Note: the PDK is modified. The flow below ran on ASAP7 with modified .lib files, in which the cells' delays, pin capacitances and power were randomly rescaled. The results are therefore not those of the original ASAP7. The other PDK files (.lef, .gds, wire RC) are unchanged.

==> config.mk <==
export PLATFORM = asap7
export DESIGN_NAME = rnf_txreq
export DESIGN_NICKNAME = d
export VERILOG_FILES = /design/src/rtl/rnf_txreq_pkg.sv /design/src/rtl/rnf_txnid_pool.sv /design/src/rtl/rnf_txreq.sv
export SDC_FILE = /design/constraint.sdc
export NUM_CORES = 1
export LEC_CHECK = 0
export BC_NLDM_LIB_FILES = /design/modified/asap7sc7p5t_AO_RVT_FF_nldm_211120.lib /design/modified/asap7sc7p5t_INVBUF_RVT_FF_nldm_220122.lib /design/modified/asap7sc7p5t_OA_RVT_FF_nldm_211120.lib /design/modified/asap7sc7p5t_SIMPLE_RVT_FF_nldm_211120.lib /design/modified/asap7sc7p5t_SEQ_RVT_FF_nldm_220123.lib
export BUFFER_PORTS_ARGS = -buffer_cell BUFx2_ASAP7_75t_R
export CAP_MARGIN = 20
export CORE_ASPECT_RATIO = 1.2
export CORE_UTILIZATION = 42
export CORNER = BC
export DETAILED_ROUTE_END_ITERATION = 10
export PLACE_DENSITY = 0.73
export SYNTH_ARGS = -nofsm -noshare
export SYNTH_HDL_FRONTEND = slang
export SYNTH_SLANG_ARGS = --single-unit
==> constraint.sdc <==
# times in ps, capacitances in fF
create_clock -name clock -period 405 [get_ports clock]
set_clock_uncertainty 10 [all_clocks]
set_input_delay 40.5 -clock clock [delete_from_list [all_inputs] [get_ports clock]]
set_output_delay 40.5 -clock clock [all_outputs]
set_load 1 [all_outputs]
==> src/rtl/rnf_txreq_pkg.sv <==
// Shared CHI definitions for the RN-F request path: REQ flit layout, node IDs,
// credit defaults and link-activation states.
package rnf_txreq_pkg;

  localparam int numCreditsForHNReq [1] = '{8};
  localparam int RNId [1] = '{3};
  localparam int HNId [1] = '{12};

  typedef struct packed {
    logic [3:0]  qos;
    logic [6:0]  tgt_id;
    logic [6:0]  src_id;
    logic [7:0]  txn_id;
    logic [5:0]  opcode;
    logic [2:0]  size;
    logic [31:0] addr;
  } reqflit_t;

  typedef enum logic [1:0] {
    LINK_STOP,
    LINK_ACTIVATE,
    LINK_RUN,
    LINK_DEACTIVATE
  } link_state_t;

endpackage

==> src/rtl/rnf_txnid_pool.sv <==
// TxnID allocator: busy bitmap with lowest-free selection. A release only
// frees its id for the following cycle, since selection looks at the registered bitmap.
module rnf_txnid_pool #(
  parameter int NUM_TXN = 8
) (
  input  logic       clock,
  input  logic       reset,
  input  logic       alloc,
  input  logic       release_valid,
  input  logic [7:0] release_id,
  output logic [7:0] alloc_id,
  output logic       full
);

  logic [NUM_TXN-1:0] busy_q;
  logic [NUM_TXN-1:0] alloc_mask;
  logic [NUM_TXN-1:0] release_mask;
  logic               release_ok;

  always_comb begin
    alloc_id = '0;
    for (int i = NUM_TXN - 1; i >= 0; i--) begin
      if (!busy_q[i]) alloc_id = 8'(i);
    end
  end

  assign full = &busy_q;

  always_comb begin
    alloc_mask   = '0;
    release_mask = '0;
    release_ok   = 1'b0;
    for (int i = 0; i < NUM_TXN; i++) begin
      if (alloc && !full && (alloc_id == 8'(i))) alloc_mask[i] = 1'b1;
      if (release_valid && (release_id == 8'(i)) && busy_q[i]) begin
        release_mask[i] = 1'b1;
        release_ok      = 1'b1;
      end
    end
  end

  always_ff @(posedge clock) begin
    if (!reset) begin
      busy_q <= '0;
    end else begin
      busy_q <= (busy_q | alloc_mask) & ~release_mask;
      if (release_valid) begin
        assert (release_ok) else $error("txnid release of idle or out-of-range id %0d", release_id);
      end
    end
  end

endmodule

==> src/rtl/rnf_txreq.sv <==
// RN-F TX REQ link stage: link activation FSM, link-credit counter, TxnID
// allocation and a one-cycle registered flit launch.
module rnf_txreq
  import rnf_txreq_pkg::*;
#(
  parameter int MAX_CRD = numCreditsForHNReq[0],
  parameter int NUM_TXN = numCreditsForHNReq[0],
  parameter int RN_ID   = RNId[0],
  parameter int HN_ID   = HNId[0]
) (
  input  logic                         clock,
  input  logic                         reset,
  input  logic                         link_en,
  input  reqflit_t                     req_flit,
  input  logic                         req_valid,
  output logic                         req_ready,
  output logic [7:0]                   req_txnid,
  input  logic                         txn_done_valid,
  input  logic [7:0]                   txn_done_id,
  output logic                         TXLINKACTIVEREQ,
  input  logic                         TXLINKACTIVEACK,
  output reqflit_t                     TXREQFLIT,
  output logic                         TXREQFLITV,
  output logic                         TXREQFLITPEND,
  input  logic                         TXREQLCRDV,
  output logic [$clog2(MAX_CRD+1)-1:0] credit_cnt
);

  localparam int CRD_W = $clog2(MAX_CRD + 1);

  link_state_t      state;
  logic             link_req_q;
  logic [CRD_W-1:0] crd_q;
  logic             pool_full;
  logic [7:0]       alloc_id;
  logic             can_send;
  logic             accept;
  logic             crd_inc;
  reqflit_t         stamped;
  reqflit_t         flit_p1;
  logic             vld_p1;

  function automatic logic [CRD_W-1:0] crd_sat_inc(input logic [CRD_W-1:0] c);
    return (c == CRD_W'(MAX_CRD)) ? c : c + 1'b1;
  endfunction

  assign can_send = (state == LINK_RUN) && (crd_q != '0) && !pool_full;
  assign accept   = req_valid && can_send;
  assign crd_inc  = TXREQLCRDV && (state != LINK_STOP);

  rnf_txnid_pool #(.NUM_TXN(NUM_TXN)) u_pool (
    .clock         (clock),
    .reset         (reset),
    .alloc         (accept),
    .release_valid (txn_done_valid),
    .release_id    (txn_done_id),
    .alloc_id      (alloc_id),
    .full          (pool_full)
  );

  always_ff @(posedge clock) begin
    if (!reset) begin
      state      <= LINK_STOP;
      link_req_q <= 1'b0;
    end else begin
      case (state)
        LINK_STOP: if (link_en) begin
          state      <= LINK_ACTIVATE;
          link_req_q <= 1'b1;
        end
        LINK_ACTIVATE: if (TXLINKACTIVEACK) state <= LINK_RUN;
        LINK_RUN: if (!link_en) begin
          state      <= LINK_DEACTIVATE;
          link_req_q <= 1'b0;
        end
        LINK_DEACTIVATE: if (!TXLINKACTIVEACK) state <= LINK_STOP;
        default: begin
          state      <= LINK_STOP;
          link_req_q <= 1'b0;
        end
      endcase
    end
  end

  // Credits granted to a link that has gone back to STOP are forfeit.
  always_ff @(posedge clock) begin
    if (!reset) begin
      crd_q <= '0;
    end else if ((state == LINK_DEACTIVATE) && !TXLINKACTIVEACK) begin
      crd_q <= '0;
    end else if (crd_inc && !accept) begin
      assert (crd_q != CRD_W'(MAX_CRD)) else $error("link credit overflow");
      crd_q <= crd_sat_inc(crd_q);
    end else if (!crd_inc && accept) begin
      crd_q <= crd_q - 1'b1;
    end
  end

  always_comb begin
    stamped        = req_flit;
    stamped.txn_id = alloc_id;
    stamped.src_id = 7'(RN_ID);
    stamped.tgt_id = 7'(HN_ID);
  end

  // Stage p1: launch register, valid for exactly the cycle after accept.
  always_ff @(posedge clock) begin
    if (!reset) begin
      vld_p1  <= 1'b0;
      flit_p1 <= '0;
    end else begin
      vld_p1 <= accept;
      if (accept) flit_p1 <= stamped;
    end
  end

  assign req_ready       = can_send;
  assign TXREQFLITPEND   = can_send;
  assign req_txnid       = alloc_id;
  assign TXLINKACTIVEREQ = link_req_q;
  assign TXREQFLIT       = flit_p1;
  assign TXREQFLITV      = vld_p1;
  assign credit_cnt      = crd_q;

endmodule
==> asap7_excerpts/config.mk <==
# Some lines of asap7/config.mk
# The design's config.mk overrides what is set with ?=.
export DONT_USE_CELLS          = *x1p*_ASAP7* *xp*_ASAP7*
export DONT_USE_CELLS          += SDF* ICG*
export PLACE_DENSITY ?= 0.60
export MIN_ROUTING_LAYER       ?= M2
export MIN_CLK_ROUTING_LAYER   ?= M4
export MAX_ROUTING_LAYER       ?= M7
==> asap7_excerpts/tech.lef <==
# Some lines of asap7/lef/asap7_tech_1x_201209.lef
LAYER M1
  TYPE ROUTING ;
  DIRECTION VERTICAL ;
  PITCH 0.036 ;
  WIDTH 0.018 ;
END M1
LAYER M2
  TYPE ROUTING ;
  DIRECTION HORIZONTAL ;
  WIDTH 0.018 ;
  PITCH 0.045 0.036 ;
END M2
LAYER M3
  TYPE ROUTING ;
  DIRECTION VERTICAL ;
  PITCH 0.036 ;
  WIDTH 0.018 ;
END M3
LAYER M4
  TYPE ROUTING ;
  DIRECTION HORIZONTAL ;
  PITCH 0.048 ;
  WIDTH 0.024 ;
END M4
LAYER M5
  TYPE ROUTING ;
  DIRECTION VERTICAL ;
  PITCH 0.048 ;
  WIDTH 0.024 ;
END M5
LAYER M6
  TYPE ROUTING ;
  DIRECTION HORIZONTAL ;
  PITCH 0.064 ;
  WIDTH 0.032 ;
END M6
LAYER M7
  TYPE ROUTING ;
  DIRECTION VERTICAL ;
  PITCH 0.064 ;
  WIDTH 0.032 ;
  TYPE ROUTING ;
  DIRECTION VERTICAL ;
END M7
# Some lines of asap7/lef/asap7sc7p5t_28_R_1x_220121a.lef
SITE asap7sc7p5t
  CLASS CORE ;
  SIZE 0.054 BY 0.270 ;
END asap7sc7p5t
==> asap7_excerpts/setRC.tcl <==
# Some lines of asap7/setRC.tcl
# kohm/um and fF/um, for estimates until the routed wires are extracted.
set_layer_rc -layer M2 -resistance 4.62311E-02 -capacitance 1.84542E-01
set_layer_rc -layer M3 -resistance 3.63251E-02 -capacitance 1.53955E-01
set_layer_rc -layer M4 -resistance 2.03083E-02 -capacitance 1.89434E-01
set_layer_rc -layer M5 -resistance 1.93005E-02 -capacitance 1.71593E-01
set_layer_rc -layer M6 -resistance 1.18619E-02 -capacitance 1.76146E-01
set_layer_rc -layer M7 -resistance 1.25311E-02 -capacitance 1.47030E-01
set_wire_rc -signal -resistance 3.23151E-02 -capacitance 1.73323E-01
set_wire_rc -clock -resistance 5.13971E-02 -capacitance 1.44549E-01
==> asap7_excerpts/modified/cells.lib <==
/* Modified .lib (not the original ASAP7 values) */
/* An excerpt, not the whole library; the values are the modified ones that the flow read. Cells:
   for some kinds of gate, the type with the most total area after synthesis of the first run. It
   also covers part of the worst setup path after layout of the first run. Delay tables are given
   for some arcs of that path, cut to the rows and columns near its slews and loads. Where several
   tables fit an arc's edges, the slowest sets its delay; tables that set no delay on this path are
   left out. The other tables are samples, cut to their first index points. Units and nominal
   conditions, the same in each file, are given once. Everything else is left out. */
/* /design/modified/asap7sc7p5t_AO_RVT_FF_nldm_211120.lib (modified) */
library (asap7sc7p5t_AO_RVT_FF_nldm_211120) {
  delay_model : table_lookup;
  capacitive_load_unit (1,ff);
  leakage_power_unit : "1pW";
  time_unit : "1ps";
  voltage_unit : "1V";
  nom_voltage : 0.77;
  lu_table_template (delay_template_7x7_x1) {
    variable_1 : input_net_transition;
    variable_2 : total_output_net_capacitance;
  }
  cell (AO21x1_ASAP7_75t_R) {
    area : 0.08748;
    leakage_power () {
      value : 105.799;
    }
    pin (Y) {
      direction : output;
      function : "(A1 * A2) + (B)";
      timing () {
        related_pin : "A1";
        timing_sense : positive_unate;
        timing_type : combinational;
        cell_fall (delay_template_7x7_x1) {
          index_1 ("10, 20");
          index_2 ("1.44, 2.88, 5.76");
          values ( \
            "29.9469, 36.2727, 47.8438", \
            "34.7803, 41.1179, 52.6982" \
          );
        }
      }
    }
    pin (A1) {
      direction : input;
      capacitance : 0.75641;
    }
    pin (A2) {
      direction : input;
      capacitance : 0.773691;
    }
    pin (B) {
      direction : input;
      capacitance : 0.774045;
    }
  }
}
/* /design/modified/asap7sc7p5t_INVBUF_RVT_FF_nldm_220122.lib (modified) */
library (asap7sc7p5t_INVBUF_RVT_FF_nldm_211120) {
  lu_table_template (delay_template_7x7_x1) {
    variable_1 : input_net_transition;
    variable_2 : total_output_net_capacitance;
  }
  cell (BUFx2_ASAP7_75t_R) {
    area : 0.0729;
    leakage_power () {
      value : 127.859;
    }
    pin (Y) {
      direction : output;
      function : "A";
      timing () {
        related_pin : "A";
        timing_sense : positive_unate;
        timing_type : combinational;
        cell_rise (delay_template_7x7_x1) {
          index_1 ("5, 10");
          index_2 ("1.44, 2.88, 5.76");
          values ( \
            "13.3463, 15.7516, 20.0168", \
            "14.95, 17.3492, 21.6169" \
          );
        }
      }
    }
    pin (A) {
      direction : input;
      capacitance : 0.571272;
    }
  }
  cell (INVx1_ASAP7_75t_R) {
    area : 0.04374;
    leakage_power () {
      value : 76.9742;
    }
    pin (Y) {
      direction : output;
      function : "!A";
      timing () {
        related_pin : "A";
        timing_sense : negative_unate;
        timing_type : combinational;
        cell_rise (delay_template_7x7_x1) {
          index_1 ("5, 10, 20");
          index_2 ("0.72, 1.44");
          values ( \
            "6.69248, 9.2372", \
            "8.59699, 11.4041", \
            "11.2922, 15.021" \
          );
        }
      }
    }
    pin (A) {
      direction : input;
      capacitance : 0.799948;
    }
  }
}
/* /design/modified/asap7sc7p5t_OA_RVT_FF_nldm_211120.lib (modified) */
library (asap7sc7p5t_OA_RVT_FF_nldm_211120) {
  lu_table_template (delay_template_7x7_x1) {
    variable_1 : input_net_transition;
    variable_2 : total_output_net_capacitance;
  }
  power_lut_template (power_template_7x7_x1) {
    variable_1 : input_transition_time;
    variable_2 : total_output_net_capacitance;
  }
  cell (OA211x2_ASAP7_75t_R) {
    area : 0.11664;
    leakage_power () {
      value : 136.239;
    }
    pin (Y) {
      direction : output;
      function : "(A1 * B * C) + (A2 * B * C)";
      internal_power () {
        related_pin : "C";
        when : "(!A1 * A2 * B)";
        rise_power (power_template_7x7_x1) {
          index_1 ("5, 10");
          index_2 ("1.44, 2.88");
          values ( \
            "0.14996, 0.15388", \
            "0.148569, 0.152357" \
          );
        }
      }
    }
    pin (A1) {
      direction : input;
      capacitance : 0.676458;
    }
    pin (A2) {
      direction : input;
      capacitance : 0.713024;
    }
    pin (B) {
      direction : input;
      capacitance : 0.546271;
    }
    pin (C) {
      direction : input;
      capacitance : 0.559076;
    }
  }
  cell (OAI21x1_ASAP7_75t_R) {
    area : 0.11664;
    pin (Y) {
      direction : output;
      function : "(!A1 * !A2) + (!B)";
      timing () {
        related_pin : "B";
        timing_sense : negative_unate;
        timing_type : combinational;
        when : "(!A1 * A2)";
        cell_rise (delay_template_7x7_x1) {
          index_1 ("20, 40, 80");
          index_2 ("0.72, 1.44, 2.88");
          values ( \
            "11.9396, 14.7666, 19.263", \
            "15.6926, 19.5368, 25.6702", \
            "21.0004, 26.0498, 34.2213" \
          );
        }
      }
    }
    pin (A1) {
      direction : input;
      capacitance : 1.54901;
    }
    pin (A2) {
      direction : input;
      capacitance : 1.34865;
    }
    pin (B) {
      direction : input;
      capacitance : 1.72361;
    }
  }
}
/* /design/modified/asap7sc7p5t_SIMPLE_RVT_FF_nldm_211120.lib (modified) */
library (asap7sc7p5t_SIMPLE_RVT_FF_nldm_250407) {
  lu_table_template (delay_template_7x7) {
    variable_1 : input_net_transition;
    variable_2 : total_output_net_capacitance;
  }
  power_lut_template (power_template_7x7) {
    variable_1 : input_transition_time;
    variable_2 : total_output_net_capacitance;
  }
  cell (AND2x2_ASAP7_75t_R) {
    area : 0.08748;
    cell_leakage_power : 183.693;
    leakage_power () {
      value : 183.693;
    }
    pin (Y) {
      direction : output;
      function : "(A * B)";
      timing () {
        related_pin : "B";
        timing_sense : positive_unate;
        timing_type : combinational;
        cell_rise (delay_template_7x7) {
          index_1 ("10, 20, 40");
          index_2 ("1.44, 2.88, 5.76");
          values ( \
            "16.9678, 19.6184, 24.2098", \
            "19.7944, 22.4436, 27.0567", \
            "23.532, 26.2347, 30.9014" \
          );
        }
      }
    }
    pin (A) {
      direction : input;
      capacitance : 0.62208;
    }
    pin (B) {
      direction : input;
      capacitance : 0.634712;
    }
  }
  cell (FAx1_ASAP7_75t_R) {
    area : 0.20412;
    cell_leakage_power : 196.331;
    leakage_power () {
      value : 196.331;
    }
    pin (CON) {
      direction : output;
      function : "(!A * !B) + (!A * !CI) + (!B * !CI)";
      timing () {
        related_pin : "CI";
        timing_sense : negative_unate;
        timing_type : combinational;
        when : "(A * !B)";
        cell_fall (delay_template_7x7) {
          index_1 ("10, 20");
          index_2 ("1.44, 2.88");
          values ( \
            "22.0135, 30.5016", \
            "26.2784, 34.7896" \
          );
        }
      }
    }
    pin (SN) {
      direction : output;
      function : "(A * B * !CI) + (A * !B * CI) + (!A * B * CI) + (!A * !B * !CI)";
    }
    pin (A) {
      direction : input;
      capacitance : 2.45194;
    }
    pin (B) {
      direction : input;
      capacitance : 2.69038;
    }
    pin (CI) {
      direction : input;
      capacitance : 1.98155;
    }
  }
  cell (NAND2x1_ASAP7_75t_R) {
    area : 0.08748;
    cell_leakage_power : 85.4367;
    leakage_power () {
      value : 85.4367;
    }
    pin (Y) {
      direction : output;
      function : "(!A) + (!B)";
      timing () {
        related_pin : "A";
        timing_sense : negative_unate;
        timing_type : combinational;
        cell_rise (delay_template_7x7) {
          index_1 ("5, 10");
          index_2 ("0.72, 1.44");
          values ( \
            "8.37534, 10.5378", \
            "10.1455, 12.3209" \
          );
        }
      }
    }
    pin (A) {
      direction : input;
      capacitance : 1.29478;
    }
    pin (B) {
      direction : input;
      capacitance : 1.29666;
    }
  }
  cell (NOR2x1_ASAP7_75t_R) {
    area : 0.08748;
    pin (Y) {
      direction : output;
      function : "(!A * !B)";
      timing () {
        related_pin : "B";
        timing_sense : negative_unate;
        timing_type : combinational;
        cell_rise (delay_template_7x7) {
          index_1 ("40, 80");
          index_2 ("2.88, 5.76");
          values ( \
            "23.4496, 33.7009", \
            "30.2708, 43.7276" \
          );
        }
      }
    }
    pin (A) {
      direction : input;
      capacitance : 1.03497;
    }
    pin (B) {
      direction : input;
      capacitance : 1.04898;
    }
  }
  cell (NOR2x2_ASAP7_75t_R) {
    area : 0.1458;
    cell_leakage_power : 124.778;
    leakage_power () {
      value : 124.778;
    }
    pin (Y) {
      direction : output;
      function : "(!A * !B)";
    }
    pin (A) {
      direction : input;
      capacitance : 2.00289;
    }
    pin (B) {
      direction : input;
      capacitance : 2.11525;
    }
  }
  cell (OR2x2_ASAP7_75t_R) {
    area : 0.08748;
    pin (Y) {
      direction : output;
      function : "(A) + (B)";
      timing () {
        related_pin : "A";
        timing_sense : positive_unate;
        timing_type : combinational;
        cell_rise (delay_template_7x7) {
          index_1 ("10, 20");
          index_2 ("2.88, 5.76");
          values ( \
            "17.102, 21.0122", \
            "19.8669, 23.7668" \
          );
        }
      }
    }
    pin (A) {
      direction : input;
      capacitance : 0.522448;
    }
    pin (B) {
      direction : input;
      capacitance : 0.520558;
    }
  }
  cell (OR3x1_ASAP7_75t_R) {
    area : 0.08748;
    cell_leakage_power : 106.298;
    leakage_power () {
      value : 106.298;
    }
    pin (Y) {
      direction : output;
      function : "(A) + (B) + (C)";
      internal_power () {
        related_pin : "C";
        rise_power (power_template_7x7) {
          index_1 ("5, 10");
          index_2 ("0.72, 1.44");
          values ( \
            "0.196402, 0.202829", \
            "0.191513, 0.196624" \
          );
        }
      }
    }
    pin (A) {
      direction : input;
      capacitance : 0.594862;
    }
    pin (B) {
      direction : input;
      capacitance : 0.558;
    }
    pin (C) {
      direction : input;
      capacitance : 0.588104;
    }
  }
  cell (TIELOx1_ASAP7_75t_R) {
    area : 0.04374;
    cell_leakage_power : 2.89229;
    leakage_power () {
      value : 2.89229;
    }
    pin (L) {
      direction : output;
      function : "0";
    }
  }
  cell (XNOR2x2_ASAP7_75t_R) {
    area : 0.16038;
    cell_leakage_power : 317.992;
    leakage_power () {
      value : 317.992;
    }
    pin (Y) {
      direction : output;
      function : "(A * B) + (!A * !B)";
      timing () {
        related_pin : "A";
        timing_sense : non_unate;
        timing_type : combinational;
        cell_rise (delay_template_7x7) {
          index_1 ("5, 10, 20");
          index_2 ("1.44, 2.88");
          values ( \
            "29.6515, 32.8939", \
            "31.3037, 34.5538", \
            "34.1954, 37.4414" \
          );
        }
      }
    }
    pin (A) {
      direction : input;
      capacitance : 1.27704;
    }
    pin (B) {
      direction : input;
      capacitance : 1.19692;
    }
  }
}
/* /design/modified/asap7sc7p5t_SEQ_RVT_FF_nldm_220123.lib (modified) */
library (asap7sc7p5t_SEQ_RVT_FF_nldm_220123) {
  lu_table_template (delay_template_7x7) {
    variable_1 : input_net_transition;
    variable_2 : total_output_net_capacitance;
  }
  power_lut_template (passive_power_template_7x1) {
    variable_1 : input_transition_time;
  }
  cell (DFFHQNx1_ASAP7_75t_R) {
    area : 0.2916;
    leakage_power () {
      value : 188.373;
    }
    pin (QN) {
      direction : output;
      function : "IQN";
      timing () {
        related_pin : "CLK";
        timing_sense : non_unate;
        timing_type : rising_edge;
        cell_fall (delay_template_7x7) {
          index_1 ("5, 10, 20");
          index_2 ("1.44, 2.88, 5.76");
          values ( \
            "63.3465, 73.5709, 89.2531", \
            "66.0513, 76.2781, 91.9586", \
            "70.8586, 81.0747, 96.7602" \
          );
        }
      }
    }
    pin (CLK) {
      direction : input;
      capacitance : 0.631632;
      internal_power () {
        when : "(!D * !QN)";
        fall_power (passive_power_template_7x1) {
          index_1 ("5, 10, 20");
          values ( \
            "0.656944, 0.651641, 0.646922" \
          );
        }
      }
    }
    pin (D) {
      direction : input;
      capacitance : 0.751833;
    }
    ff (IQN,IQNN) {
      clocked_on : "CLK";
      next_state : "!D";
    }
  }
}
(results with the modified .lib)
== Yosys cells after proc, flatten, opt, wreduce, memory -nomap -nowiden ==
Index checks and enable logic that the tools add are counted.
Cells by class
  eq/ne operators: 23
  bitwise logic cells: 4
  reductions and logical operators: 48
  add/subtract/negate cells: 2
  multiplexer cells: 35
Operators with widths (number)
  $eq 8x3->1 const B: 4
  $logic_and 1x1->1: 32
  $mux 3: 8
  $mux 1: 18
  $eq 8x2->1 const B: 2
  $logic_not 8->1: 2
  $eq 3x3->1 const B: 4
  $mux 4: 3
  $ne 2x2->1 const B: 5
  $and 8x8->8: 1
  $eq 8x1->1 const B: 1
  $mux 2: 4
  $not 8->8: 1
  $or 8x8->8: 1
  $pmux 2 s4: 1
  $reduce_and 8->1: 1
  $eq 3x2->1 const B: 2
  $reduce_bool 2->1: 3
  $add 4x1->4 const B: 1
  $eq 2x2->1 const B: 2
  $eq 4x4->1 const B: 1
  $logic_not 1->1: 4
  $reduce_and 4->1: 1
  $reduce_bool 4->1: 1
  9 further kinds: 9
Word-level totals
  logic and storage cells: 123
  input bits: 82
  flip-flop bits (word level): 70
  output and inout bits: 83

== Longest topological paths before layout ==
Gate-level depths: netlist of the first run.
  depth after elaboration: 13
  mapped depth: 10
  gate-level depth less buffers: 9

== Modules after synthesis ==
A second synthesis of the first run with hierarchy kept.
Second synthesis, totals
  cells, all modules: 391
  area total of the unflattened synthesis: 47.545 um^2
By module, submodules not included
  rnf_txreq: sequential area each 18.079 um^2, area an instance 39.701 um^2, cells each 316, times used 1
  rnf_txnid_pool: sequential area each 2.333 um^2, area an instance 7.844 um^2, cells each 75, times used 1

== Worst setup path before layout of the first run ==
Ideal clock, no wire load.
  path kind: register -> register
  start: reg crd_q[0] (netlist: credit_cnt[0])
  end: reg crd_q[3] (netlist: credit_cnt[3])
  clock period less this slack: 372.8 ps
  required time: 373.0 ps
  library setup time: 22.0 ps
  stages on the path, launching flop included: 11
  buffers on the path: 1
  path slack: 32.2 ps
  data arrival time: 340.8 ps
  cells stage by stage: DFFHQNx1 > AND4x1 > OR4x1 > BUFx6f > OR2x2 > AND2x2 > FAx1 > AO21x1 > OR4x1 > AO21x1 > OAI21x1
Between the ends
  word-level cells in the longest chain between the ends: 8
  elaborated cells between the ends (all ways): 16
  classes of those cells: add/sub: 2; eq/ne: 2; mux: 3; reduce/logical: 9
RTL lines
  from (decl): RTL line rnf_txreq.sv:33  | logic [CRD_W-1:0] crd_q;
  from (signal assigned): RTL line rnf_txreq.sv:93  | crd_q <= crd_sat_inc(crd_q);
  from (signal assigned): RTL line rnf_txreq.sv:95  | crd_q <= crd_q - 1'b1;
  $reduce_bool 4->1: RTL line rnf_txreq.sv:47  | assign can_send = (state == LINK_RUN) && (crd_q != '0) && !pool_full;
  $logic_and 1x1->1 (2 in a row): RTL line rnf_txreq.sv:47
  $logic_and 1x1->1: RTL line rnf_txreq.sv:48  | assign accept = req_valid && can_send;
  $logic_not 1->1: RTL line rnf_txreq.sv:91  | end else if (crd_inc && !accept) begin
  $logic_and 1x1->1: RTL line rnf_txreq.sv:91
  $ne 2x2->1 (no source line) or $reduce_bool 2->1 (tied branches)
  $reduce_and 2->1 (no source line)
Several ways; a longest one is shown, not always the timed one. The select of a mux whose other input is x is not followed.
A chain may end at the register's enable or synchronous reset.

== Final worst setup path of the first run ==
  start: reg u_pool.busy_q[3]
  end: reg crd_q[3] (netlist: credit_cnt[3])
Between the ends
  word-level cells in the longest chain between the ends: 8
  elaborated cells between the ends (all ways): 11
  classes of those cells: eq/ne: 1; mux: 1; reduce/logical: 9
RTL lines
  from (decl): RTL line rnf_txnid_pool.sv:15  | logic [NUM_TXN-1:0] busy_q;
  from (signal assigned): RTL line rnf_txnid_pool.sv:46  | busy_q <= (busy_q | alloc_mask) & ~release_mask;
  $reduce_and 8->1 *: RTL line rnf_txnid_pool.sv:27  | assign full = &busy_q;
  $logic_not 1->1 *: RTL line rnf_txreq.sv:47
  $logic_and 1x1->1 *: RTL line rnf_txreq.sv:47
  $logic_and 1x1->1 *: RTL line rnf_txreq.sv:48
  $logic_not 1->1: RTL line rnf_txreq.sv:91
  $logic_and 1x1->1: RTL line rnf_txreq.sv:91
  $ne 2x2->1 (no source line) or $reduce_bool 2->1 (tied branches)
  $reduce_and 2->1 (no source line)
Mark *: on every way between the ends. The rest lies on a longest branch, timed or not.

== The excerpt's cells in the synthesized netlist of the first run ==
Instances and area
  DFFHQNx1: number 65, area of all instances 18.954 um^2
  OA211x2: number 55, area of all instances 6.415 um^2
  OR3x1: number 50, area of all instances 4.374 um^2
  BUFx2: number 43, area of all instances 3.135 um^2
  INVx1: number 71, area of all instances 3.106 um^2
  AND2x2: number 15, area of all instances 1.312 um^2
  NAND2x1: number 7, area of all instances 0.612 um^2
  OAI21x1: number 5, area of all instances 0.583 um^2
  AO21x1: number 6, area of all instances 0.525 um^2
  OR2x2: number 5, area of all instances 0.437 um^2
  NOR2x2: number 2, area of all instances 0.292 um^2
  FAx1: number 1, area of all instances 0.204 um^2
  NOR2x1: number 2, area of all instances 0.175 um^2
  XNOR2x2: number 1, area of all instances 0.160 um^2
  TIELOx1: number 1, area of all instances 0.044 um^2
  other types (14): number 45, area of all instances 4.913 um^2
  total: number 374, area of all instances 45.242 um^2

== Cell delays on the worst setup path of the routed design of the first run ==
Loads are pin plus wire capacitance. Wire resistance can move a delay away from a plain table lookup.
Launch
  path kind: register -> register
  clock arrival at the launching flip-flop: 48.3 ps
Arc by arc
  DFFHQNx1: pins CLK -> QN, edge in and out rise -> fall, input wire delay 0.0 ps, slew at the input 19.0 ps, fanout 5, load capacitance 4.47 fF, cell delay 88.9 ps, output arrival 137.2 ps
  NOR2x1: pins B -> Y, edge in and out fall -> rise, input wire delay 0.8 ps, slew at the input 60.1 ps, fanout 3, load capacitance 3.13 fF, cell delay 27.7 ps, output arrival 165.6 ps
  AND5x2: pins D -> Y, edge in and out rise -> rise, input wire delay 0.5 ps, slew at the input 37.4 ps, fanout 2, load capacitance 1.32 fF, cell delay 35.4 ps, output arrival 201.5 ps
  OR2x2: pins A -> Y, edge in and out rise -> rise, input wire delay 0.1 ps, slew at the input 12.8 ps, fanout 5, load capacitance 5.59 fF, cell delay 21.1 ps, output arrival 222.7 ps
  AND2x2: pins B -> Y, edge in and out rise -> rise, input wire delay 0.2 ps, slew at the input 19.5 ps, fanout 1, load capacitance 2.15 fF, cell delay 20.9 ps, output arrival 243.8 ps
  FAx1: pins CI -> CON, edge in and out rise -> fall, input wire delay 0.2 ps, slew at the input 11.4 ps, fanout 3, load capacitance 2.30 fF, cell delay 27.6 ps, output arrival 271.6 ps
  AO21x1: pins B -> Y, edge in and out fall -> fall, input wire delay 0.1 ps, slew at the input 44.4 ps, fanout 2, load capacitance 1.99 fF, cell delay 42.9 ps, output arrival 314.7 ps
  OR4x1: pins D -> Y, edge in and out fall -> fall, input wire delay 0.1 ps, slew at the input 23.7 ps, fanout 2, load capacitance 2.22 fF, cell delay 31.6 ps, output arrival 346.4 ps
  AO21x1: pins A1 -> Y, edge in and out fall -> fall, input wire delay 0.1 ps, slew at the input 18.2 ps, fanout 1, load capacitance 1.83 fF, cell delay 35.6 ps, output arrival 382.1 ps
  OAI21x1: pins B -> Y, edge in and out fall -> rise, input wire delay 0.1 ps, slew at the input 22.3 ps, fanout 1, load capacitance 0.78 fF, cell delay 12.6 ps, output arrival 394.9 ps
End of the path
  data arrival time: 394.9 ps
  required time: 423.2 ps
  path slack: 28.3 ps

(results with the modified .lib)
==> impl_results.md, run 1 <==
* Outcome: finished clean
* Iter 0 DRT Violations at 86
* Max_cap viols at 0
* Worst-Skew Late Latency at 49 ps
* Wire per inst at 1.762 um
* Avg Vias per Cell at 6.306
* Placed Instances at 556
* Yosys Warn Count at 1
* Share of cells above drive strength 1 at 48.57%
* Leading area contributor after synthesis: DFFHQNx1
* Initial core utilization at 43.50%
* Clock slew at reported path FFs at 19 ps
* Mapped Area at 45.24 um^2
* Worst setup margin at 28.33 ps
* Worst R2R Start: u_pool.busy_q[3]
* Nets at 568
* IO buf count at 122
* Detailed Route WL at 1008 um
* DR pass1 iterations at 2
* DRC viols at 0
* Io pins at 165
* Count of hold-fix buffers inserted at cts at 0
* CTS tree: done
* #FFs+latches synth at 65
* Avg Cell Area, Syn at 0.1210 um^2
* Most frequent cells in the layout: BUFx2 (122), INVx1 (71), DFFHQNx1 (65)
* Worst setup path class: register to register
* Finished Layout Cells at 572
* Postcts setup bufs at 0
* Vias in the first global route at 3,522
* Slew margin rel. at 46.37%
* Pwr dens at 8485 mW/mm^2
* Total GRT Usage at 8.083%
* Vias at 3,607
* Htree depth at 3
* Most used DFF post-synth: DFFHQNx1
* Crit. End Element: register
* Tmin final at 376.7 ps
* Synth top area share at 41.89%
* Critical Path End: credit_cnt[3]
* N_diodes at 0
* Antenna Nets Post-Route at 0
* Std cell rows at 41
* Startpoint types: register
* Required time of the worst setup path at 423 ps
* Largest net degree at the start of global routing at 64
* Reg2Reg Depth at 9
* Max-slew violation count at 0
* Final setup fails at 0
* Total gr overflow at 0
* Static Leak at 53.28 nW
* Routability Congestion at 0.5319
* Die area at 153.4 um^2
* Worst-Margin Slew at 171.6 ps
* Area grow syn2layout at 24.65%
* Synthesized instance count at 374
* First-pass GRT wire length at 1629 um
* Most common cell after layout, fill and taps aside: BUFx2
* Core outline area at 104.0 um^2
* Die height at 13.37 um
* Seq/Total Area, Yosys at 41.89%
* Layout fillers at 589
* CTS root buf: BUFx4
* Highest clock rate at 2.655 GHz
* DIE WIDTH at 11.47 um
* Arrival time of the worst setup path at 395 ps
* R2R Path End: credit_cnt[3]
* CP Launch Point: u_pool.busy_q[3]
* Total of cells resized after clock tree synthesis at 0
* Final number of hold-violating endpoints at 0
* Detail Placement HPWL at 730.6 um
* Min-Delay Path Class: input port to register
* Tcrit/Tclk final at 93.00%
* Pre-CTS setup slack at 26.42 ps
* Clk sinks at 65
* Setup_tns at 0 ps
* Peak supply drop at 3551 uV
* Async SR Flop Fraction at 0%
* Clk buf depth at 2
* CTS Buf Count at 9
* Yosys cell types at 29
* RSZ-0062 raised after global routing: no
* Crit path max fanout at 5
* Reg2reg setup slack at 28 ps
* Synth top area cells: DFFHQNx1 (42%), OA211x2 (14%), OR3x1 (9.7%)
state kept, by name, summed over array words and instances, names as in the netlist:
register         flops
credit_cnt           4
TXREQFLIT           49
u_pool.busy_q        8
state                2
TXREQFLITV           1
TXLINKACTIVEREQ      1
worst min-delay path by stage:
stage	from	to	slack, ps	cells past startpoint
final	TXLINKACTIVEACK	state[1]	11	3
after detailed placement	TXLINKACTIVEACK	state[1]	68	3
after global routing	TXLINKACTIVEACK	state[1]	9	3
after CTS	TXLINKACTIVEACK	state[1]	10	3
after floorplan	txn_done_id[0]	u_pool.busy_q[1]	50	3
after global placement	TXLINKACTIVEACK	state[1]	67	3
cells in the mapped netlist (5+ instances only):
master and n:
INVx1 71, DFFHQNx1 65, OA211x2 55, OR3x1 50
BUFx2 43, AND2x2 15, OR4x1 11, OA21x2 10
NAND2x1 7, AND3x1 6, AO21x1 6, AND4x1 5
OAI21x1 5, OR2x2 5
cells by family after synthesis:
family          Yosys count  synth area share, %
compound gates           79                19.66
simple gates            108                22.59
flops                    65                41.89
xor+xnor                  1               0.3545
fa+ha+maj                 1               0.4512
buf+inv                 119                14.95
other cells               1              0.09668
final cells by class:
type                            count  area (um^2)  area share [%]
Inverter                           72        3.164           5.610
Tie cell                           20       0.8748           1.551
Sequential cell                    65        18.95           33.61
Tap cell                           82        2.391           4.240
Clock buffer                       13        1.852           3.283
Timing Repair Buffer              128        9.477           16.80
Multi-Input combinational cell    189        19.48           34.54
Clock inverter                      3       0.2041          0.3619
power breakdown:
group          internal, mW  leakage [nW]  total [mW]  switching, mW
sequential            0.227          13.4       0.232        0.00431
clock                0.0782          2.66       0.183          0.105
combinational        0.0272          37.2      0.0638         0.0365
total                 0.333          53.3       0.479          0.146
per-stage QoR:
| step | cell area (um^2) | hold slack (ps) | power [mW] | util (%) |
|---|---|---|---|---|
| 6_report | 56.40 | 10.57 | 0.4785 | 54.22 |
| 4_1_cts | 56.40 | 9.597 | 0.4818 | 54.22 |
| 3_3_place_gp | 54.34 | 67.29 | 0.3036 | 52.24 |
| 2_1_floorplan | 46.07 | 50.24 | 0.2868 | - |
| 5_1_grt | 56.40 | 9.121 | 0.4942 | 54.22 |
| 3_5_place_dp | 54.34 | 67.60 | 0.3043 | 52.24 |
layer usage:
metal / routed length [um] / vias up / track usage (%)
M1: - / 1434 / -
M2: 385 / 1860 / 17.37
M3: 458 / 228 / 14.92
M4: 94 / 85 / 3.602
M5: 70 / 0 / 4.066
M6: 0 / 0 / 0
M7: 0 / - / 0
critical path: stages, from the launching register on:
cell	delay, ps
DFFHQNx1	89
NOR2x1	28
AND5x2	35
OR2x2	21
AND2x2	21
FAx1	28
AO21x1	43
OR4x1	32
AO21x1	36
OAI21x1	13
No activity file was read; power rests on OpenSTA's default activity.
==> run 2, diff against run 1 <==
--- a/config.mk
+++ b/config.mk
@@ -12,7 +12,7 @@
 export CORE_UTILIZATION = 42
 export CORNER = BC
 export DETAILED_ROUTE_END_ITERATION = 10
-export PLACE_DENSITY = 0.73
+export PLACE_DENSITY = 0.7
 export SYNTH_ARGS = -nofsm -noshare
 export SYNTH_HDL_FRONTEND = slang
 export SYNTH_SLANG_ARGS = --single-unit
(results with the modified .lib)
==> impl_results.md, run 2 (synthesis gave the netlist of run 1 again) <==
* Max FFs per register at 49 (unchanged)
* Clock share of power at 38.4% (+0.2 points)
* Reg2reg setup slack at 16 ps (-12 ps)
* Design area at 56.57 um^2 (+0.31%)
* Combinational power share at 13.3% (about the same)
* DIE WIDTH at 11.47 um (unchanged)
* Required time of the worst setup path at 440 ps (+17 ps)
* Peak supply drop at 2749 uV (-23%)
* CTS root buf: BUFx4
* Outcome: finished clean
* Most frequent cells in the layout: BUFx2 (122), INVx1 (71), DFFHQNx1 (65)
* Total GRT Usage at 8.023% (-0.060 points)
* Clock slew at reported path FFs at 18 ps (about the same)
* Avg Vias per Cell at 6.375 (+1.1%)
* Routability Congestion at 0.5364 (+0.85%)
* Clk buf depth at 2 (unchanged)
* Min-Delay Path Class: input port to register
* Startpoint types: register
* M3 WL at 448 um (-2.2%)
* N_diodes at 0 (unchanged)
* CTS Buf Count at 9 (unchanged)
* Detailed Route WL at 1026 um (+1.8%)
* Core outline area at 104.0 um^2 (unchanged)
* Max-slew violation count at 0 (unchanged)
* Share of cells above drive strength 1 at 48.78% (+0.21 points)
* CTS tree: done
* DR pass1 iterations at 4 (+2)
* Antenna Nets Post-Route at 0 (unchanged)
* Layout fillers at 581 (-1.4%)
* Total gr overflow at 0 (unchanged)
* Most common cell after layout, fill and taps aside: BUFx2
* Total power at 480.3 uW (+0.37%)
* Postcts setup bufs at 0 (unchanged)
* Htree depth at 3 (unchanged)
* Detail Placement HPWL at 737.5 um (+0.94%)
* Worst-Margin Slew at 192.2 ps (+20.63 ps)
* Sequential power share at 48.3% (about the same)
* Max_cap viols at 0 (unchanged)
* Arrival time of the worst setup path at 423 ps (+29 ps)
* Initial core utilization at 43.50% (unchanged)
* Largest net degree at the start of global routing at 64 (unchanged)
* Final setup fails at 0 (unchanged)
* Fin util at 54.39% (+0.17 points)
* Nets at 570 (+0.35%)
* Total of cells resized after clock tree synthesis at 0 (unchanged)
* Net Sw Frac at 29.32% (-1.1 points)
* Dpl cell area at 54.46 um^2 (+0.21%)
* Highest clock rate at 2.574 GHz (-3.0%)
* Die area at 153.4 um^2 (unchanged)
* Crit. End Element: register
* Pwr dens at 8490 mW/mm^2 (about the same)
* Die height at 13.37 um (unchanged)
* Static Leak at 53.49 nW (+0.39%)
* Setup_tns at 0 ps (unchanged)
* First-pass GRT wire length at 1597 um (-2.0%)
* Worst setup path class: register to register
* Std cell rows at 41 (unchanged)
* RSZ-0062 raised after global routing: no
* Worst-Skew Late Latency at 49 ps (about the same)
* P_int at 339.4 uW (+2.0%)
* Crit path max fanout at 53 (+48)
* WL M2 at 400 um (+3.9%)
* Area grow syn2layout at 25.04%
* Uppermost layer routed: M5
* Tcrit/Tclk final at 95.93% (+2.9 points)
* M4 wire length at 96 um (+2.1%)
* DRC viols at 0 (unchanged)
* Vias in the first global route at 3,433 (-2.5%)
* Slew margin rel. at 39.92% (-6.4 points)
* Final hold slack at 11.32 ps (+0.7517 ps)
* Clk sinks at 65 (unchanged)
* Final number of hold-violating endpoints at 0 (unchanged)
* IO buf count at 122 (unchanged)
* Vias at 3,659 (+1.4%)
* Iter 0 DRT Violations at 129 (+50%)
* Count of hold-fix buffers inserted at cts at 0 (unchanged)
* Switching power of the nets at 140.8 uW (-3.3%)
* Wire per inst at 1.787 um (+1.4%)
* Tmin final at 388.5 ps (+11.85 ps)
* Io pins at 165 (unchanged)
run 2: routing by layer:
metal	global-route usage [%]	vias up
M7	0	-
M6	0	0
M5	4.550	0
M4	3.422	92
M3	14.40	266
M2	17.43	1863
M1	-	1438
run 2: layout make-up:
type	instances	area, um^2	area share, %
tie	20	0.8748	1.546
sequential	65	18.95	33.51
multi-input combinational	189	19.48	34.43
clock buffer	16	2.114	3.737
timing repair buffer	130	9.594	16.96
tap	82	2.391	4.227
inverter	72	3.164	5.593
run 2: worst paths after layout:
check / start / endpoint / cells after the start
setup reg to reg: u_pool.busy_q[1] / TXREQFLIT[13] / 6
hold / removal: TXLINKACTIVEACK / state[1] / 3
hold reg to reg: TXLINKACTIVEREQ / TXLINKACTIVEREQ / 2
setup / recovery: u_pool.busy_q[1] / TXREQFLIT[13] / 6
run 2: power by group through the flow:
stage                     sequential, mW  combinational (mW)  clock [mW]
after floorplan                    0.243              0.0440           0
after global placement             0.240              0.0632           0
after detailed placement           0.240              0.0634           0
after CTS                          0.232              0.0638       0.186
after global routing               0.232              0.0671       0.194
final                              0.232              0.0637       0.185
run 2: worst max-delay path: stages (launching register included):
cell and delay [ps]:
DFFHQNx1 95, NOR2x2 21, AND5x2 34, BUFx3 40, NOR2x2 61, BUFx3 42
OA211x2 49
run 2: per-stage QoR:
step	worst slack (ps)	instances
CTS	29.94	574
global placement	28.12	558
detailed placement	26.47	558
floorplan	32.24	393
global route	7.184	574
finish	16.48	574
==> run 3, diff against run 2 <==
--- a/config.mk
+++ b/config.mk
@@ -11,6 +11,7 @@
 export CORE_ASPECT_RATIO = 1.2
 export CORE_UTILIZATION = 42
 export CORNER = BC
+export CTS_BUF_LIST = BUFx4_ASAP7_75t_R BUFx8_ASAP7_75t_R BUFx16f_ASAP7_75t_R
 export DETAILED_ROUTE_END_ITERATION = 10
 export PLACE_DENSITY = 0.7
 export SYNTH_ARGS = -nofsm -noshare
(results with the modified .lib)
==> impl_results.md, run 3 (synthesis gave the netlist of run 1 again) <==
* Outcome: finished clean
* Clock slew at reported path FFs at 19 ps (about the same)
* CP bufs+invs at 2 (unchanged)
* Clk sinks at 65 (unchanged)
* CP top delay family: simple AND/OR/NAND/NOR gates
* Min-Delay Path Class: input port to register
* Vias in the first global route at 3,429 (-0.12%)
* Total of cells resized after clock tree synthesis at 0 (unchanged)
* Initial core utilization at 43.50% (unchanged)
* RSZ-0062 raised after global routing: no
* Arrival time of the worst setup path at 422 ps (-2 ps)
* Detailed Route WL at 1015 um (-1.1%)
* Startpoint types: register
* Crit path max fanout at 53 (unchanged)
* DR pass1 iterations at 3 (-1)
* CP max stage cell: DFFHQNx1
* Crit. End Element: register
* Reg2Reg Depth at 6 (unchanged)
* Avg Vias per Cell at 6.303 (-1.1%)
* Required time of the worst setup path at 439 ps (about the same)
* Iter 0 DRT Violations at 127 (-1.6%)
* Worst Hold Launch: TXLINKACTIVEACK
* Final setup fails at 0 (unchanged)
* CTS Buf Count at 9 (unchanged)
* Max_cap viols at 0 (unchanged)
* Max-slew violation count at 0 (unchanged)
* Nets at 570 (unchanged)
* Detail Placement HPWL at 737.5 um (unchanged)
* Reg2reg setup slack at 18 ps (about the same)
* Max FFs per register at 49 (unchanged)
* Static Leak at 53.31 nW (-0.34%)
* Placed Instances at 558 (unchanged)
* IO buf count at 122 (unchanged)
* Hold depth at 3 (unchanged)
* Die height at 13.37 um (unchanged)
* Final number of hold-violating endpoints at 0 (unchanged)
* Std cell rows at 41 (unchanged)
* CTS tree: done
* Area grow syn2layout at 24.75%
* Most common cell after layout, fill and taps aside: BUFx2
* Most frequent cells in the layout: BUFx2 (122), INVx1 (71), DFFHQNx1 (65)
* Total gr overflow at 0 (unchanged)
* Worst-Skew Late Latency at 49 ps (about the same)
* Total GRT Usage at 7.923% (-0.10 points)
* Routability Congestion at 0.5364 (unchanged)
* Highest clock rate at 2.582 GHz (+0.31%)
* Share of cells above drive strength 1 at 48.78% (unchanged)
* Antenna Nets Post-Route at 0 (unchanged)
* N_diodes at 0 (unchanged)
* Vias at 3,618 (-1.1%)
* Setup_tns at 0 ps (unchanged)
* Htree depth at 3 (unchanged)
* WL M2 at 401 um (+0.25%)
* First-pass GRT wire length at 1594 um (-0.19%)
* M3 WL at 451 um (+0.67%)
* Core outline area at 104.0 um^2 (unchanged)
* Peak supply drop at 2553 uV (-7.1%)
* Worst-Margin Slew at 190.9 ps (-1.327 ps)
* Crit path largest cell delay at 95 ps (about the same)
* Die area at 153.4 um^2 (unchanged)
* Hold Path End: state[1]
* Clk buf depth at 2 (unchanged)
* Slew margin rel. at 40.34% (+0.41 points)
* Wire per inst at 1.768 um (-1.1%)
* R2R Path End: TXREQFLIT[13]
* Critical path, cell by cell: NOR2x2, AND5x2, BUFx3, NOR2x2, BUFx3, OA211x2
* Largest net degree at the start of global routing at 64 (unchanged)
* Pwr dens at 8365 mW/mm^2 (-1.5%)
* DRC viols at 0 (unchanged)
* Finished Layout Cells at 574 (unchanged)
* DIE WIDTH at 11.47 um (unchanged)
* M4 wire length at 85 um (-11%)
* Tcrit/Tclk final at 95.64% (-0.30 points)
* Count of hold-fix buffers inserted at cts at 0 (unchanged)
* Tmin final at 387.3 ps (-1.197 ps)
* CTS root buf: BUFx4
* Worst R2R Start: u_pool.busy_q[1]
* Postcts setup bufs at 0 (unchanged)
* Worst setup path class: register to register
* Io pins at 165 (unchanged)
-- run 3: per-stage QoR --
| stage | area, um^2 | utilization [%] | hold WS (ps) | power (mW) | setup WS, ps |
|---|---|---|---|---|---|
| floorplan | 46.07 | - | 50.24 | 0.2868 | 32.24 |
| global placement | 54.46 | 52.35 | 66.72 | 0.3036 | 28.12 |
| detailed placement | 54.46 | 52.35 | 67.42 | 0.3039 | 26.47 |
| CTS | 56.44 | 54.26 | 11.09 | 0.4742 | 29.30 |
| global route | 56.44 | 54.26 | 9.602 | 0.4845 | 7.080 |
| finish | 56.44 | 54.26 | 11.96 | 0.4721 | 17.68 |
-- run 3: report_power, final --
part           leakage [nW]  internal [mW]  switching, mW
Combinational          37.5         0.0273         0.0363
Sequential             13.4          0.228        0.00419
Clock                  2.46         0.0770         0.0997
Total                  53.3          0.332          0.140
-- run 3: layer usage --
layer / part of all wire, % / global-route usage (%) / up-vias
M1: - / - / 1438
M5: 7.7 / 4.308 / 0
M2: 40 / 17.46 / 1864
M3: 44 / 14.36 / 232
M6: 0 / 0 / 0
M7: 0 / 0 / -
M4: 8.4 / 3.113 / 84
-- run 3: cell type report --
class,count,area [um^2]
Clock buffer,14,1.866
Tap cell,82,2.391
Inverter,72,3.164
Tie cell,20,0.8748
Multi-Input combinational cell,189,19.48
Fill cell,580,47.57
Timing Repair Buffer,130,9.594
Sequential cell,65,18.95
Clock inverter,2,0.1166
-- run 3: worst max path at each step --
stage / startpoint / to / slack [ps] / cells after the start
2_1_floorplan: credit_cnt[0] / credit_cnt[3] / 32 / 10
3_3_place_gp: u_pool.busy_q[1] / TXREQFLIT[10] / 28 / 6
3_5_place_dp: u_pool.busy_q[1] / TXREQFLIT[14] / 26 / 6
4_1_cts: u_pool.busy_q[1] / credit_cnt[3] / 29 / 9
5_1_grt: u_pool.busy_q[1] / TXREQFLIT[12] / 7 / 6
6_report: u_pool.busy_q[1] / TXREQFLIT[13] / 18 / 6
-- run 3: worst register-to-register path, delay by kind of cell (launching register included) --
| kind | cells | stage delay [ps] |
|---|---|---|
| AO/OA/AOI/OAI | 1 | 53 |
| buffers and inverters | 2 | 87 |
| flip-flops | 1 | 95 |
| AND/OR/NAND/NOR | 3 | 138 |
